--- src/rtl/ddr_pkg.sv ---
// Shared definitions for the dance-game scoring path: judge codes, point
// values and the limits used by the judge and its pending-pulse counters.
package ddr_pkg;

  typedef enum logic [2:0] {
    JUDGE_NONE = 3'd0,
    PERFECT    = 3'd1,
    GOOD       = 3'd2,
    MISS       = 3'd3,
    STRAY      = 3'd4
  } judge_e;

  localparam logic [2:0] PTS_PERFECT = 3'd2;
  localparam logic [2:0] PTS_GOOD    = 3'd1;
  localparam int         COMBO_BONUS = 10;
  localparam int         PEND_MAX    = 63;
  localparam int         N_LANES     = 4;

  // Clamp an unsigned sum to the pending-counter range.
  function automatic logic [5:0] sat_pend(input logic [7:0] v);
    return (v > 8'(PEND_MAX)) ? 6'(PEND_MAX) : v[5:0];
  endfunction

endpackage

--- src/rtl/lane_judge.sv ---
// Grades one arrow lane per cycle and remembers an early (GOOD) hit so the
// same arrow is not graded MISS when it reaches the bottom row.
module lane_judge
  import ddr_pkg::*;
(
  input  logic       clk,
  input  logic       reset,
  input  logic       enable,
  input  logic       bonus,
  input  logic       pre,
  input  logic       last,
  input  logic       press,
  output logic [2:0] points,
  output logic       hit,
  output logic       fault,
  output judge_e     judge
);

  logic       consumed;
  judge_e     code;
  logic [2:0] base;

  always_comb begin
    code = JUDGE_NONE;
    if (enable) begin
      if (press && last && !consumed)  code = PERFECT;
      else if (press && pre)           code = GOOD;
      else if (press)                  code = STRAY;
      else if (last && !consumed)      code = MISS;
    end
  end

  always_comb begin
    base = 3'd0;
    if (code == PERFECT)   base = PTS_PERFECT;
    else if (code == GOOD) base = PTS_GOOD;
    points = bonus ? (base << 1) : base;
    hit    = (code == PERFECT) || (code == GOOD);
    fault  = (code == MISS) || (code == STRAY);
  end

  // A GOOD re-arms the flag; any other enabled cycle clears it.
  always_ff @(posedge clk or negedge reset) begin
    if (!reset) begin
      consumed <= 1'b0;
      judge    <= JUDGE_NONE;
    end else begin
      if (enable) consumed <= (code == GOOD);
      judge <= code;
    end
  end

endmodule

--- src/rtl/hit_judge.sv ---
// Scoring judge: grades four lanes, tracks combo/max combo and turns awarded
// or lost points into single-cycle inc/dec pulses for the score counter.
module hit_judge
  import ddr_pkg::*;
(
  input  logic        clk,
  input  logic        reset,
  input  logic        enable,
  input  logic [3:0]  row_pre,
  input  logic [3:0]  row_last,
  input  logic [3:0]  press,
  output logic        inc,
  output logic        dec,
  output logic [11:0] judge,
  output logic [7:0]  combo,
  output logic [7:0]  max_combo
);

  logic [2:0] lane_pts   [N_LANES];
  logic [3:0] lane_hit;
  logic [3:0] lane_fault;
  judge_e     lane_code  [N_LANES];
  logic       bonus;

  assign bonus = (combo >= 8'(COMBO_BONUS));

  for (genvar i = 0; i < N_LANES; i++) begin : g_lane
    lane_judge u_lane (
      .clk    (clk),
      .reset  (reset),
      .enable (enable),
      .bonus  (bonus),
      .pre    (row_pre[i]),
      .last   (row_last[i]),
      .press  (press[i]),
      .points (lane_pts[i]),
      .hit    (lane_hit[i]),
      .fault  (lane_fault[i]),
      .judge  (lane_code[i])
    );
    assign judge[3*i +: 3] = lane_code[i];
  end

  logic [4:0] pts_sum;
  logic [2:0] hit_cnt;
  logic [2:0] fault_cnt;

  always_comb begin
    pts_sum   = 5'd0;
    hit_cnt   = 3'd0;
    fault_cnt = 3'd0;
    for (int i = 0; i < N_LANES; i++) begin
      pts_sum   = pts_sum + 5'(lane_pts[i]);
      hit_cnt   = hit_cnt + 3'(lane_hit[i]);
      fault_cnt = fault_cnt + 3'(lane_fault[i]);
    end
  end

  logic [8:0] combo_sum;
  logic [7:0] combo_next;

  always_comb begin
    combo_sum  = {1'b0, combo} + 9'(hit_cnt);
    combo_next = combo_sum[8] ? 8'hFF : combo_sum[7:0];
    if (|lane_fault) combo_next = 8'd0;
  end

  logic [5:0] pend_inc;
  logic [5:0] pend_dec;
  logic       drain_inc;
  logic       drain_dec;

  // Each nonzero counter drains by one; a pulse only leaves when the other
  // side is empty, so simultaneous gains and losses cancel silently.
  assign drain_inc = (pend_inc != 6'd0);
  assign drain_dec = (pend_dec != 6'd0);

  always_ff @(posedge clk or negedge reset) begin
    if (!reset) begin
      pend_inc  <= 6'd0;
      pend_dec  <= 6'd0;
      inc       <= 1'b0;
      dec       <= 1'b0;
      combo     <= 8'd0;
      max_combo <= 8'd0;
    end else begin
      pend_inc  <= sat_pend(8'(pend_inc) - 8'(drain_inc) + 8'(pts_sum));
      pend_dec  <= sat_pend(8'(pend_dec) - 8'(drain_dec) + 8'(fault_cnt));
      inc       <= drain_inc && !drain_dec;
      dec       <= drain_dec && !drain_inc;
      combo     <= combo_next;
      if (combo_next > max_combo) max_combo <= combo_next;
    end
  end

endmodule

--- config.mk ---
export PLATFORM = ihp-sg13g2
export DESIGN_NAME = hit_judge
export DESIGN_NICKNAME = d
export VERILOG_FILES = /design/src/rtl/ddr_pkg.sv /design/src/rtl/lane_judge.sv /design/src/rtl/hit_judge.sv
export SDC_FILE = /design/constraint.sdc
export NUM_CORES = 1
export LEC_CHECK = 0
export BUFFER_PORTS_ARGS = -buffer_cell sg13g2_buf_2
export CAP_MARGIN = 25
export CORE_MARGIN = 20
export CORE_UTILIZATION = 55
export DETAILED_ROUTE_END_ITERATION = 10
export PLACE_DENSITY = 0.83
export SLEW_MARGIN = 15
export SYNTH_ARGS = -nofsm -noshare
export SYNTH_HDL_FRONTEND = slang
export SYNTH_HIERARCHICAL = 1
export SYNTH_SLANG_ARGS = --single-unit
--- constraint.sdc ---
create_clock -name clk -period 2.7 [get_ports clk]
set_input_delay 0.27 -clock clk [delete_from_list [all_inputs] [get_ports clk]]
set_output_delay 0.27 -clock clk [all_outputs]
set_load 0.005 [all_outputs]
# After elaboration in Yosys (flattened, before gate mapping)
# Cells that the tools add are included.
# totals
ff_bits	46
elab_cells	119
# classes
add_sub_neg	14
magnitude_cmp	4
n_eq_ne	16
n_mux	36
reduce_logical	35
# op_table
operator	n
$mux W3	24
$eq A3 B2 Y1 const B	8
$logic_and A1 B1 Y1	18
$gt A8 B6 Y1 const B	2
$mux W8	2
$sub A6 B1 Y7	2
$eq A3 B1 Y1 const B	4
$eq A3 B3 Y1 const B	4
$mux W6	2
$reduce_bool A6 Y1	2
$add A8 B3 Y9	1
$add A7 B4 Y8	1
$add A7 B6 Y8	1
$ge A8 B4 Y1 const B	1
$gt A8 B8 Y1	1
$logic_or A1 B1 Y1	8
$mux W2	4
$add A2 B1 Y3	2
$add A3 B1 Y3	2
$logic_not A1 Y1	6
$add A4 B3 Y5	1
$add A5 B3 Y5	1
$add A1 B1 Y2	2
$add A3 B3 Y4	1
2 further kinds	5

# Logic depth before layout (Yosys ltp)
# Gate-level depths: netlist of run 1.
# depth
ltp_word	17
mapped_depth	19
depth_no_buf	15

# Hierarchy
# Netlist of run 1, hierarchy kept.
# by_module_without_submodules
module	instances	cells_each	area_per_inst_um2	seq_area_each_um2
hit_judge	1	410	5313.9	1469.7
lane_judge (g_lane[1].u_lane ...)	3	25	406.4	196.0
lane_judge (g_lane[0].u_lane)	1	27	404.6	196.0

# Least setup slack after synthesis of run 1
# No wires, ideal clock.
# synth_timing
path_type	reg-to-reg
startpoint	register combo[6]
endpoint	register pend_inc[0]
setup_time_ps	130
arrival_ps	2526
required_time_ps	2570
setup_slack_ps	44
stages_incl_launch_ff	18
path_buffers	4
period_less_slack_ps	2656
cell_sequence	dfrbpq_1 > buf_1 > nor4_1 > o21ai_1 > nor4_1 > buf_8 > o21ai_1 > buf_4 > a21o_1 > a221oi_1 > a21o_1 > a21o_1 > nand3_1 > o21ai_1 > a22oi_1 > buf_4 > a221oi_1 > nand2_1
# synth_rtl
item	line_no	text
start, declared	hit_judge.sv:15	output logic [7:0] combo,
start signal, assigned	hit_judge.sv:91	combo <= combo_next;
end signal, assigned	hit_judge.sv:87	pend_inc <= sat_pend(8'(pend_inc) - 8'(drain_inc) + 8'(pts_sum));
end, declared	hit_judge.sv:68	logic [5:0] pend_inc;

==> summary.txt, run 1 <==
Status = finished clean
Compound-Gate Fraction of Synth Area = 0.212
Post-CTS Hold Fix Bufs = 0
XOR/XNOR share of the synthesized area = 0.0628
Slew HR = 0.892
Largest cells by area after synthesis = dfrbpq_1, a21oi_1, nand2_1
Core area = 12300 µm²
Initial antenna violation count = 0
Top cell type's share of synthesized area = 0.325
I/O Buffers = 44
Final WL = 14000 µm
Die Y = 152 µm
Num tapcells = 0
Clock transition at the registers of the reported paths = 0.05 ns
Synth cell types = 39
Simple-gate share of the synthesized area = 0.280
Num ports = 45
FF+latch count, synth = 46
Routability cong. = 0.522
Clock skew = 0.00844 ns
Final worst-path cycle share = 0.962
CP max-delay cell = xor2_1
Synth-to-layout area growth = 13.2%
Metal4 Wirelength = 801 µm
Worst reg2reg path depth = 20
Setup TNS = 0 ns
Reg2reg end = pend_inc[5]
WP data arrival = 2.69 ns
Global-route wire length before repair = 21600 µm
Total of max-cap violations = 0
Wire per inst = 22.6 µm
Vias = 4030
CP required = 2.79 ns
Vias/cell = 6.53
Max-fanout violation count = 0
Die Wd = 152 µm
Synth Net Count = 527
Vias in the first global route = 3587
Largest family of logic cells by synthesized area = simple AND/OR/NAND/NOR gates
Crit-path max cell delay = 0.23 ns
Clock Latency Late Sink = 0.24 ns
Post-route insts no fill = 617
Initial Util = 0.566
Leading register cell type out of synthesis = dfrbpq_1
Hold_ws = 0.194 ns
Root buffer cell = buf_4
CP startpoint = combo[7]
Max rail drop VDD = 3.12 mV
Rows = 29
RR Startpoint = combo[7]
Crit-path max FO = 7
Syn Std Cell Area = 6940 µm²
Critical path class = reg -> reg
Hpwl dp = 10900 µm
Worst Setup Start Kind = register
Nets = 632
Wire length on Metal2 = 7810 µm
Most common cell on crit path = o21ai_1
Clock buffer depth = 2
Max Transition Viols Final = 0
Ant diodes = 0
Tmin final = 2.60 ns
Largest net degree at the start of global routing = 9
YS warnings = 7
CTS Buf Count = 9
Congestion Overflow GR = 0
DRT iter0 DRCs = 297
WL Metal3 = 5360 µm
Worst R2R Setup Slack = 0.10 ns
HP Start = row_pre[3]
TritonCTS clock tree = done
DP Cell Count = 589
Worst path bufs/invs = 6
Sink Count = 46
RSZ-0062 raised after global routing = yes
CP top delay family = compound AO/OA/AOI/OAI gates
HP Class = in -> reg
Final setup violation count = 0
Synth Instances = 512
Post-DRT Antenna Nets = 0
Largest area contributor in the netlist = dfrbpq_1
H-tree levels = 3
Final hold vios = 0
Worst hold endpoint = g_lane[3].u_lane/judge[2]
Sequential area share after synthesis = 0.325
PD cells = 267 nW/µm²
Critical Path Sink Type = register
Drc violations = 0
FMAX = 385 MHz
Share of layout cells above drive strength 1 = 0.191
TritonRoute pass-1 iters = 5
Die Footprint = 23200 µm²
Avg Inst Size Synth = 13.6 µm²
Min-Delay Path Depth = 2
GRT Total Usage = 0.0777
Crit path cell chain = nor4_2 -> o21ai_1 -> buf_2 -> buf_8 -> inv_1 -> nand2_1 -> a21oi_2 -> and2_1 -> o21ai_1 -> buf_1 -> nand3_1 -> nand3_1 -> a21oi_2 -> xor2_1 -> o21ai_1 -> a22oi_1 -> buf_2 -> buf_1 -> nor2_2 -> a221oi_1
Worst-margin pin slew = 0.270 ns
Leak = 317 nW
Post-synthesis mux area share = 0.0316
==> synthesized netlist by cell type, types with 12 or more instances <==
library cell,number
o21ai_1,39
nand3_1,24
a21oi_1,47
xnor2_1,21
a21o_1,17
and2_1,16
nand2_1,51
a221oi_1,19
nor3_1,12
a22oi_1,13
inv_1,47
dfrbpq_1,46
nor2_1,37
==> worst register-to-register path, delay by kind of cell, from the launching register on <==
kind	cells	stage delay, ns
AOI/OAI and AO/OA	7	0.84
DFF	1	0.20
buffers and inverters	6	0.61
xor gates and xnor gates	1	0.23
and+or+nand+nor	6	0.58
==> layout make-up <==
type | instances | area [µm²]
fill | 634 | 4410
multi-input combinational | 392 | 4160
sequential | 46 | 2260
timing repair buffer | 120 | 1030
inverter | 48 | 263
clock buffer | 9 | 131
clock inverter | 2 | 10.9
==> per-stage QoR <==
stage	instance area (µm²)	utilization	setup WS [ns]	total power, mW
floorplan	6940	-	0.0440	1.65
global placement	7420	0.606	0.0593	1.76
detailed placement	7420	0.606	-0.0535	1.80
CTS	7630	0.622	0.0490	2.07
global route	7850	0.641	-0.126	2.21
finish	7850	0.641	0.103	2.10
==> routing by layer <==
layer   track usage  vias to the layer above  share of wire
Metal1            -                     2031              -
Metal2        0.219                     1804           0.56
Metal5            0                        -              0
Metal3        0.106                      195           0.38
Metal4            0                        0          0.057
==> power by group <==
group	total, mW	switching, mW	internal, mW
registers	1.15	0.0724	1.08
logic	0.675	0.373	0.302
clock network	0.274	0.150	0.125
==> registers in the layout (all words and copies together) (netlist names) <==
signal / count
g_lane.u_lane/consumed: 4
inc: 1
pend_inc: 6
max_combo: 8
g_lane.u_lane/judge: 12
dec: 1
pend_dec: 6
combo: 8
==> cell families (layout without fill, tap and decap cells) <==
logic type	Yosys count	in the layout
xor+xnor	30	30
buf+inv	74	179
mux	12	12
flops	46	46
simple gates	211	211
compound gates	139	139
==> cells in the final DEF, fill, tap and decap left out, types with 17 or more instances in the layout <==
| master | n |
|---|---|
| dfrbpq_1 | 45 |
| xnor2_1 | 21 |
| nand3_1 | 24 |
| buf_2 | 59 |
| buf_1 | 57 |
| a221oi_1 | 19 |
| o21ai_1 | 39 |
| nand2_1 | 48 |
| a21o_1 | 17 |
| inv_1 | 49 |
| a21oi_1 | 40 |
| nor2_1 | 36 |
==> what timing repair did <==
action,4_1_cts,5_1_grt
cloned,0,0
gates resized for setup,4,29
setup buffers,5,12
setup endpoints to repair,3,10
pin swaps,2,30
==> worst max-delay path by stage <==
stage / endpoint / slack (ns) / depth (start not counted)
floorplan: pend_inc[0] / 0.04 / 17
global placement: pend_inc[4] / 0.06 / 17
detailed placement: pend_inc[4] / -0.05 / 19
CTS: pend_inc[4] / 0.05 / 19
global route: pend_inc[3] / -0.13 / 20
finish: pend_inc[5] / 0.10 / 20
Power figures use the tool's default switching activity.
==> run 2: changes to the inputs <==
Settings changed: RECOVER_POWER set to 50.
==> summary.txt, run 2 (synthesis gave the netlist of run 1 again) <==
Status = finished clean
Die Y = 152 µm (unchanged)
Post-route cell area = 7840 µm² (-0.21%)
FMAX = 384 MHz (-0.20%)
Leak = 317 nW (about the same)
Die Wd = 152 µm (unchanged)
RSZ-0062 raised after global routing = yes
Ant diodes = 0 (unchanged)
Worst-margin pin slew = 0.258 ns (-0.0115 ns)
TritonCTS clock tree = done
Tmin final = 2.60 ns (+0.00516 ns)
Final setup violation count = 0 (unchanged)
CP required = 2.79 ns (about the same)
Commonest non-fill, non-tap cells in the layout = buf_1, buf_2, inv_1, nand2_1, dfrbpq_1
Rows = 29 (unchanged)
CTS Buf Count = 9 (unchanged)
RR Startpoint = combo[7]
CP endpoint = pend_inc[5]
Vias/cell = 6.54 (+0.12%)
Share of layout cells above drive strength 1 = 0.185 (-0.00648)
Initial antenna violation count = 0 (unchanged)
Vias in the first global route = 3587 (unchanged)
GRT Total Usage = 0.0777 (unchanged)
Worst reg2reg path depth = 20 (unchanged)
Reg2reg end = pend_inc[5]
Wire per inst = 22.7 µm (+0.16%)
Worst R2R Setup Slack = 0.1 ns (about the same)
HP Class = in -> reg
Clock transition at the registers of the reported paths = 0.05 ns (about the same)
Critical Path Sink Type = register
Initial Util = 0.566 (unchanged)
Placed inst area = 7420 µm² (unchanged)
Final worst-path cycle share = 0.964 (+0.00191)
Global-route wire length before repair = 21600 µm (unchanged)
Drc violations = 0 (unchanged)
I/O Buffers = 44 (unchanged)
TritonRoute pass-1 iters = 5 (unchanged)
Top flop regs = g_lane.u_lane/judge x12, combo x8, max_combo x8
Post-DRT Antenna Nets = 0 (unchanged)
Max Transition Viols Final = 0 (unchanged)
H-tree levels = 3 (unchanged)
Root buffer cell = buf_4
Num tapcells = 0 (unchanged)
Largest net degree at the start of global routing = 9 (unchanged)
Nets = 632 (unchanged)
Num ports = 45 (unchanged)
Metal2 Track Usage GR = 0.219 (unchanged)
Clock buffer depth = 2 (unchanged)
PD cells = 268 nW/µm² (+0.24%)
Largest register FFs = 12 (unchanged)
CP startpoint = combo[7]
Vias = 4035 (+0.12%)
Hpwl dp = 10900 µm (unchanged)
Max rail drop VDD = 3.12 mV (about the same)
Grt Metal4 use = 0 (unchanged)
Die Footprint = 23200 µm² (unchanged)
Busiest grt layer = Metal2
Max-fanout violation count = 0 (unchanged)
Slew HR = 0.897 (+0.00460)
Biggest register = g_lane.u_lane/judge
Sink Count = 46 (unchanged)
Final hold vios = 0 (unchanged)
Clock skew = 0.00916 ns (+0.000722 ns)
Clock Latency Late Sink = 0.24 ns (about the same)
GRT Metal3 Usage = 0.106 (unchanged)
Final WL = 14000 µm (+0.16%)
Total of max-cap violations = 0 (unchanged)
Critical path class = reg -> reg
Synth-to-layout area growth = 13.0%
Crit-path max FO = 7 (unchanged)
DRT iter0 DRCs = 319 (+7.4%)
Post-CTS Hold Fix Bufs = 0 (unchanged)
Hold_ws = 0.190 ns (-0.00337 ns)
Congestion Overflow GR = 0 (unchanged)
WP data arrival = 2.70 ns (about the same)
Setup TNS = 0 ns (unchanged)
Core area = 12300 µm² (unchanged)
Routability cong. = 0.522 (unchanged)
Worst Setup Start Kind = register
run 2: cell types whose count changed in the layout (fill, tap and decap cells not counted):
cell	change
buf_1	+1
buf_2	-1
nor2b_1	+2
nor2b_2	-2
nor3_1	+1
nor3_2	-1
run 2: timing repair:
action / 4_1_cts / 5_1_grt
setup buffers: 5 / 12
pin swaps: 2 / 30
resized for setup: 4 / 29
endpoints found under the setup margin: 3 / 10
run 2: per-layer routing:
| layer | wire length (µm) | part of all wire | vias to the layer above |
|---|---|---|---|
| Metal1 | - | - | 2030 |
| Metal2 | 7980 | 0.57 | 1831 |
| Metal3 | 5350 | 0.38 | 174 |
| Metal4 | 665 | 0.048 | 0 |
| Metal5 | 0 | 0 | - |
run 2: per-stage QoR:
| stage | setup slack [ns] | utilization | total power [mW] | cells |
|---|---|---|---|---|
| floorplan | 0.0440 | - | 1.65 | 512 |
| global placement | 0.0593 | 0.606 | 1.76 | 589 |
| detailed placement | -0.0535 | 0.606 | 1.80 | 589 |
| CTS | 0.0490 | 0.622 | 2.07 | 605 |
| global route | -0.126 | 0.639 | 2.21 | 617 |
| finish | 0.0980 | 0.639 | 2.10 | 617 |
run 2: critical path, cell delays in order (launching register included):
cell,delay [ns]
dfrbpq_2,0.20
nor4_2,0.16
o21ai_1,0.08
buf_2,0.12
buf_8,0.10
inv_1,0.06
nand2_1,0.08
a21oi_2,0.14
and2_1,0.14
o21ai_1,0.11
buf_1,0.10
nand3_1,0.05
nand3_1,0.12
a21oi_2,0.14
xor2_1,0.23
o21ai_1,0.13
a22oi_1,0.12
buf_2,0.14
buf_1,0.09
nor2_2,0.03
a221oi_1,0.12
run 2: worst min path at each step:
stage	start	end	slack, ns	depth (start not counted)
2_1_floorplan	g_lane[0].u_lane/consumed	g_lane[0].u_lane/consumed	0.28	2
3_3_place_gp	g_lane[3].u_lane/consumed	g_lane[3].u_lane/consumed	0.29	2
3_5_place_dp	g_lane[3].u_lane/consumed	g_lane[3].u_lane/consumed	0.30	2
4_1_cts	row_pre[3]	g_lane[3].u_lane/judge[2]	0.19	2
5_1_grt	row_pre[3]	g_lane[3].u_lane/judge[2]	0.18	2
6_report	row_pre[3]	g_lane[3].u_lane/judge[2]	0.19	2
run 2: report_power, final:
part,switching (mW),internal [mW]
logic,0.373,0.301
clock network,0.151,0.125
registers,0.0727,1.08
run 2: final cells by class:
class	instances	area [µm²]
fillers	638	4420
multi-input cells	392	4150
flip-flops and latches	46	2260
repair buffers	120	1030
inverters	48	263
clock buffers	9	131
clock inverters	2	10.9
==> run 3: changes to the inputs <==
Settings changed: CORE_UTILIZATION 55 to 59, PLACE_DENSITY 0.83 to 0.84, SYNTH_HIERARCHICAL 1 to unset.
Clock period 2.7 ns to 2.5 ns, I/O delays scaled along.
==> summary.txt, run 3 <==
Synth cell types = 40 (+2.6%)
Critical Path Sink Type = register
Post-DRT Antenna Nets = 0 (unchanged)
Synth top cells by count = nand2_1, nor2_1, o21ai_1
Num tapcells = 0 (unchanged)
Hpwl dp = 11200 µm (+2.5%)
Wire per inst = 23.5 µm (+3.5%)
Vias = 4029 (-0.15%)
Clock skew = 0.0124 ns (+0.00326 ns)
Sink Count = 46 (unchanged)
Initial antenna violation count = 0 (unchanged)
Crit-path max cell delay = 0.27 ns (+0.04 ns)
YS warnings = 1 (-6)
Core area = 11600 µm² (-5.5%)
CP startpoint = enable
Biggest register = g_lane.u_lane.judge
Die Y = 150 µm (-1.6%)
Compound-Gate Fraction of Synth Area = 0.198 (-0.0136)
Avg Inst Size Synth = 13.3 µm² (-2.0%)
FF+latch count, synth = 46 (unchanged)
Die Footprint = 22500 µm² (-3.1%)
HP Start = row_pre[0]
Nets = 614 (-2.8%)
Reg area = 2250 µm² (about the same)
Post-CTS Hold Fix Bufs = 0 (unchanged)
Vias in the first global route = 3736 (+4.2%)
Slew HR = 0.867 (-0.0297)
Largest area contributor in the netlist = dfrbpq_1
Most common cell after layout, fill and taps aside = buf_1
Largest cells by area after synthesis = dfrbpq_1, o21ai_1, nand2_1
Crit-path max FO = 8 (+1)
Leak = 284 nW (-10%)
Clock transition at the registers of the reported paths = 0.06 ns (about the same)
FILL cells = 636 (-0.31%)
Sequential area share after synthesis = 0.316 (-0.00867)
Post-route insts no fill = 599 (-2.9%)
Synth Net Count = 552 (+4.7%)
Root buffer cell = buf_4
I/O Buffers = 44 (unchanged)
Congestion Overflow GR = 0 (unchanged)
WP data arrival = 2.48 ns (-0.22 ns)
Top cell type's share of synthesized area = 0.316 (-0.00867)
Top flop regs = g_lane.u_lane.judge x12, combo x8, max_combo x8
Simple-gate share of the synthesized area = 0.320 (+0.0406)
Status = finished clean
Final worst-path cycle share = 0.944
XOR/XNOR share of the synthesized area = 0.0387 (-0.0241)
Crit path cell chain = buf_1 -> buf_1 -> nand2_1 -> a21oi_1 -> nand3_1 -> and4_1 -> buf_1 -> nor4_1 -> mux2_1 -> inv_1 -> nor2_1 -> a22oi_1 -> buf_1 -> nor3_1 -> a221oi_1 -> nand2_1
Clock buffer depth = 2 (unchanged)
Synth Instances = 537 (+4.9%)
Share of layout cells above drive strength 1 = 0.100 (-0.0846)
HP Class = in -> reg
CTS Buf Count = 9 (unchanged)
Final hold vios = 0 (unchanged)
TritonCTS clock tree = done
Num ports = 45 (unchanged)
Commonest non-fill, non-tap cells in the layout = buf_1, nand2_1, nor2_1, o21ai_1, dfrbpq_1
Post-layout util = 0.648 (+0.00838)
Max rail drop VDD = 4.12 mV (+32%)
Die Wd = 150 µm (-1.6%)
Initial Util = 0.615 (+0.0495)
Critical path class = in -> reg
RR Startpoint = g_lane[0].u_lane.consumed
Worst Setup Start Kind = input port
Final setup violation count = 0 (unchanged)
PD cells = 295 nW/µm² (+10%)
Global-route wire length before repair = 22500 µm (+3.8%)
Hold_ws = 0.170 ns (-0.0208 ns)
Min-Delay Path Depth = 2 (unchanged)
Largest net degree at the start of global routing = 9 (unchanged)
Worst R2R Setup Slack = 0.16 ns (+0.06 ns)
DRT iter0 DRCs = 385 (+21%)
Total of max-cap violations = 0 (unchanged)
GRT Total Usage = 0.0861 (+0.00843)
Synth-to-layout area growth = 5.24%
DP Cell Count = 584 (-0.85%)
CP required = 2.62 ns (-0.17 ns)
Tmin final = 2.36 ns
TritonRoute pass-1 iters = 5 (unchanged)
Max Transition Viols Final = 0 (unchanged)
Clock Latency Late Sink = 0.24 ns (about the same)
Vias/cell = 6.73 (+2.9%)
Max-fanout violation count = 0 (unchanged)
CP max-delay cell = a22oi_1
FMAX = 424 MHz
H-tree levels = 3 (unchanged)
Most common cell on crit path = buf_1
Setup TNS = 0 ns (unchanged)
Largest family of logic cells by synthesized area = simple AND/OR/NAND/NOR gates
Most common cell in the netlist = nand2_1
Worst-margin pin slew = 0.333 ns (+0.0745 ns)
Final WL = 14100 µm (+0.51%)
Largest register FFs = 12 (unchanged)
Syn Std Cell Area = 7130 µm² (+2.7%)
Worst reg2reg path depth = 15 (-25%)
Ant diodes = 0 (unchanged)
Post-synthesis mux area share = 0.0313 (-0.000336)
Rows = 28 (-3.4%)
Drc violations = 0 (unchanged)
Multi-input logic area = 4210 µm² (+1.4%)
Routability cong. = 0.515 (-1.2%)
Leading register cell type out of synthesis = dfrbpq_1
[run 3: cell count changes in the layout (fill, tap and decap cells not counted), sizes merged, moves of 10 or more]
| cell | delta |
|---|---|
| o21ai | +10 |
| nor3 | +13 |
| buf | -32 |
| a21oi | -20 |
| inv | -13 |
| nor2 | +13 |
[run 3: critical path: cells and delay by family]
family | cells | cell delay, ns
AND/OR/NAND/NOR | 7 | 0.77
buffers and inverters | 5 | 0.68
AO/OA/AOI/OAI | 3 | 0.54
multiplexers | 1 | 0.24
[run 3: cell type report]
class                   count  area share
inverters                  35      0.0254
multi-input cells         419       0.561
flip-flops and latches     46       0.300
clock buffers               9      0.0174
repair buffers             88      0.0948
clock inverters             2     0.00145
[run 3: routing by layer]
layer	GRT usage	wire, µm	vias to the layer above
Metal5	0	43	-
Metal2	0.229	7320	1797
Metal4	0.00313	891	9
Metal1	-	-	2025
Metal3	0.125	5810	198
[run 3: worst paths after layout]
path / to
setup / recovery: max_combo[1]
min in group asynchronous: max_combo[3]
hold / removal: g_lane[0].u_lane.judge[2]
hold reg to reg: g_lane[3].u_lane.consumed
max in group asynchronous: pend_inc[5]
setup reg to reg: pend_inc[2]
[run 3: cells by family (layout without fill, tap and decap cells)]
family,count (synthesis),in the layout
muxes,12,12
buffers and inverters,72,134
and+or+nand+nor,254,254
AOI/OAI and AO/OA,134,134
xor gates and xnor gates,19,19
DFF,46,46
[run 3: repair_timing]
item                       4_1_cts  5_1_grt
setup endpoints to repair        4       12
resized for setup                0        1
hold endpoints to repair         0        0
pin swaps                        1        2
setup buffers                    2        2
[run 3: through the flow]
step | instance area, µm² | worst slack [ns] | power, mW
floorplan | 7130 | 0.336 | 1.76
global placement | 7340 | -0.0514 | 1.87
detailed placement | 7340 | -0.108 | 1.91
CTS | 7500 | 0.0896 | 2.22
global route | 7500 | -0.0109 | 2.33
finish | 7500 | 0.139 | 2.21
[run 3: power breakdown]
group	switching, mW	total [mW]	internal (mW)
sequential	0.0485	1.19	1.14
clock	0.165	0.300	0.135
combinational	0.420	0.729	0.309
total	0.634	2.21	1.58
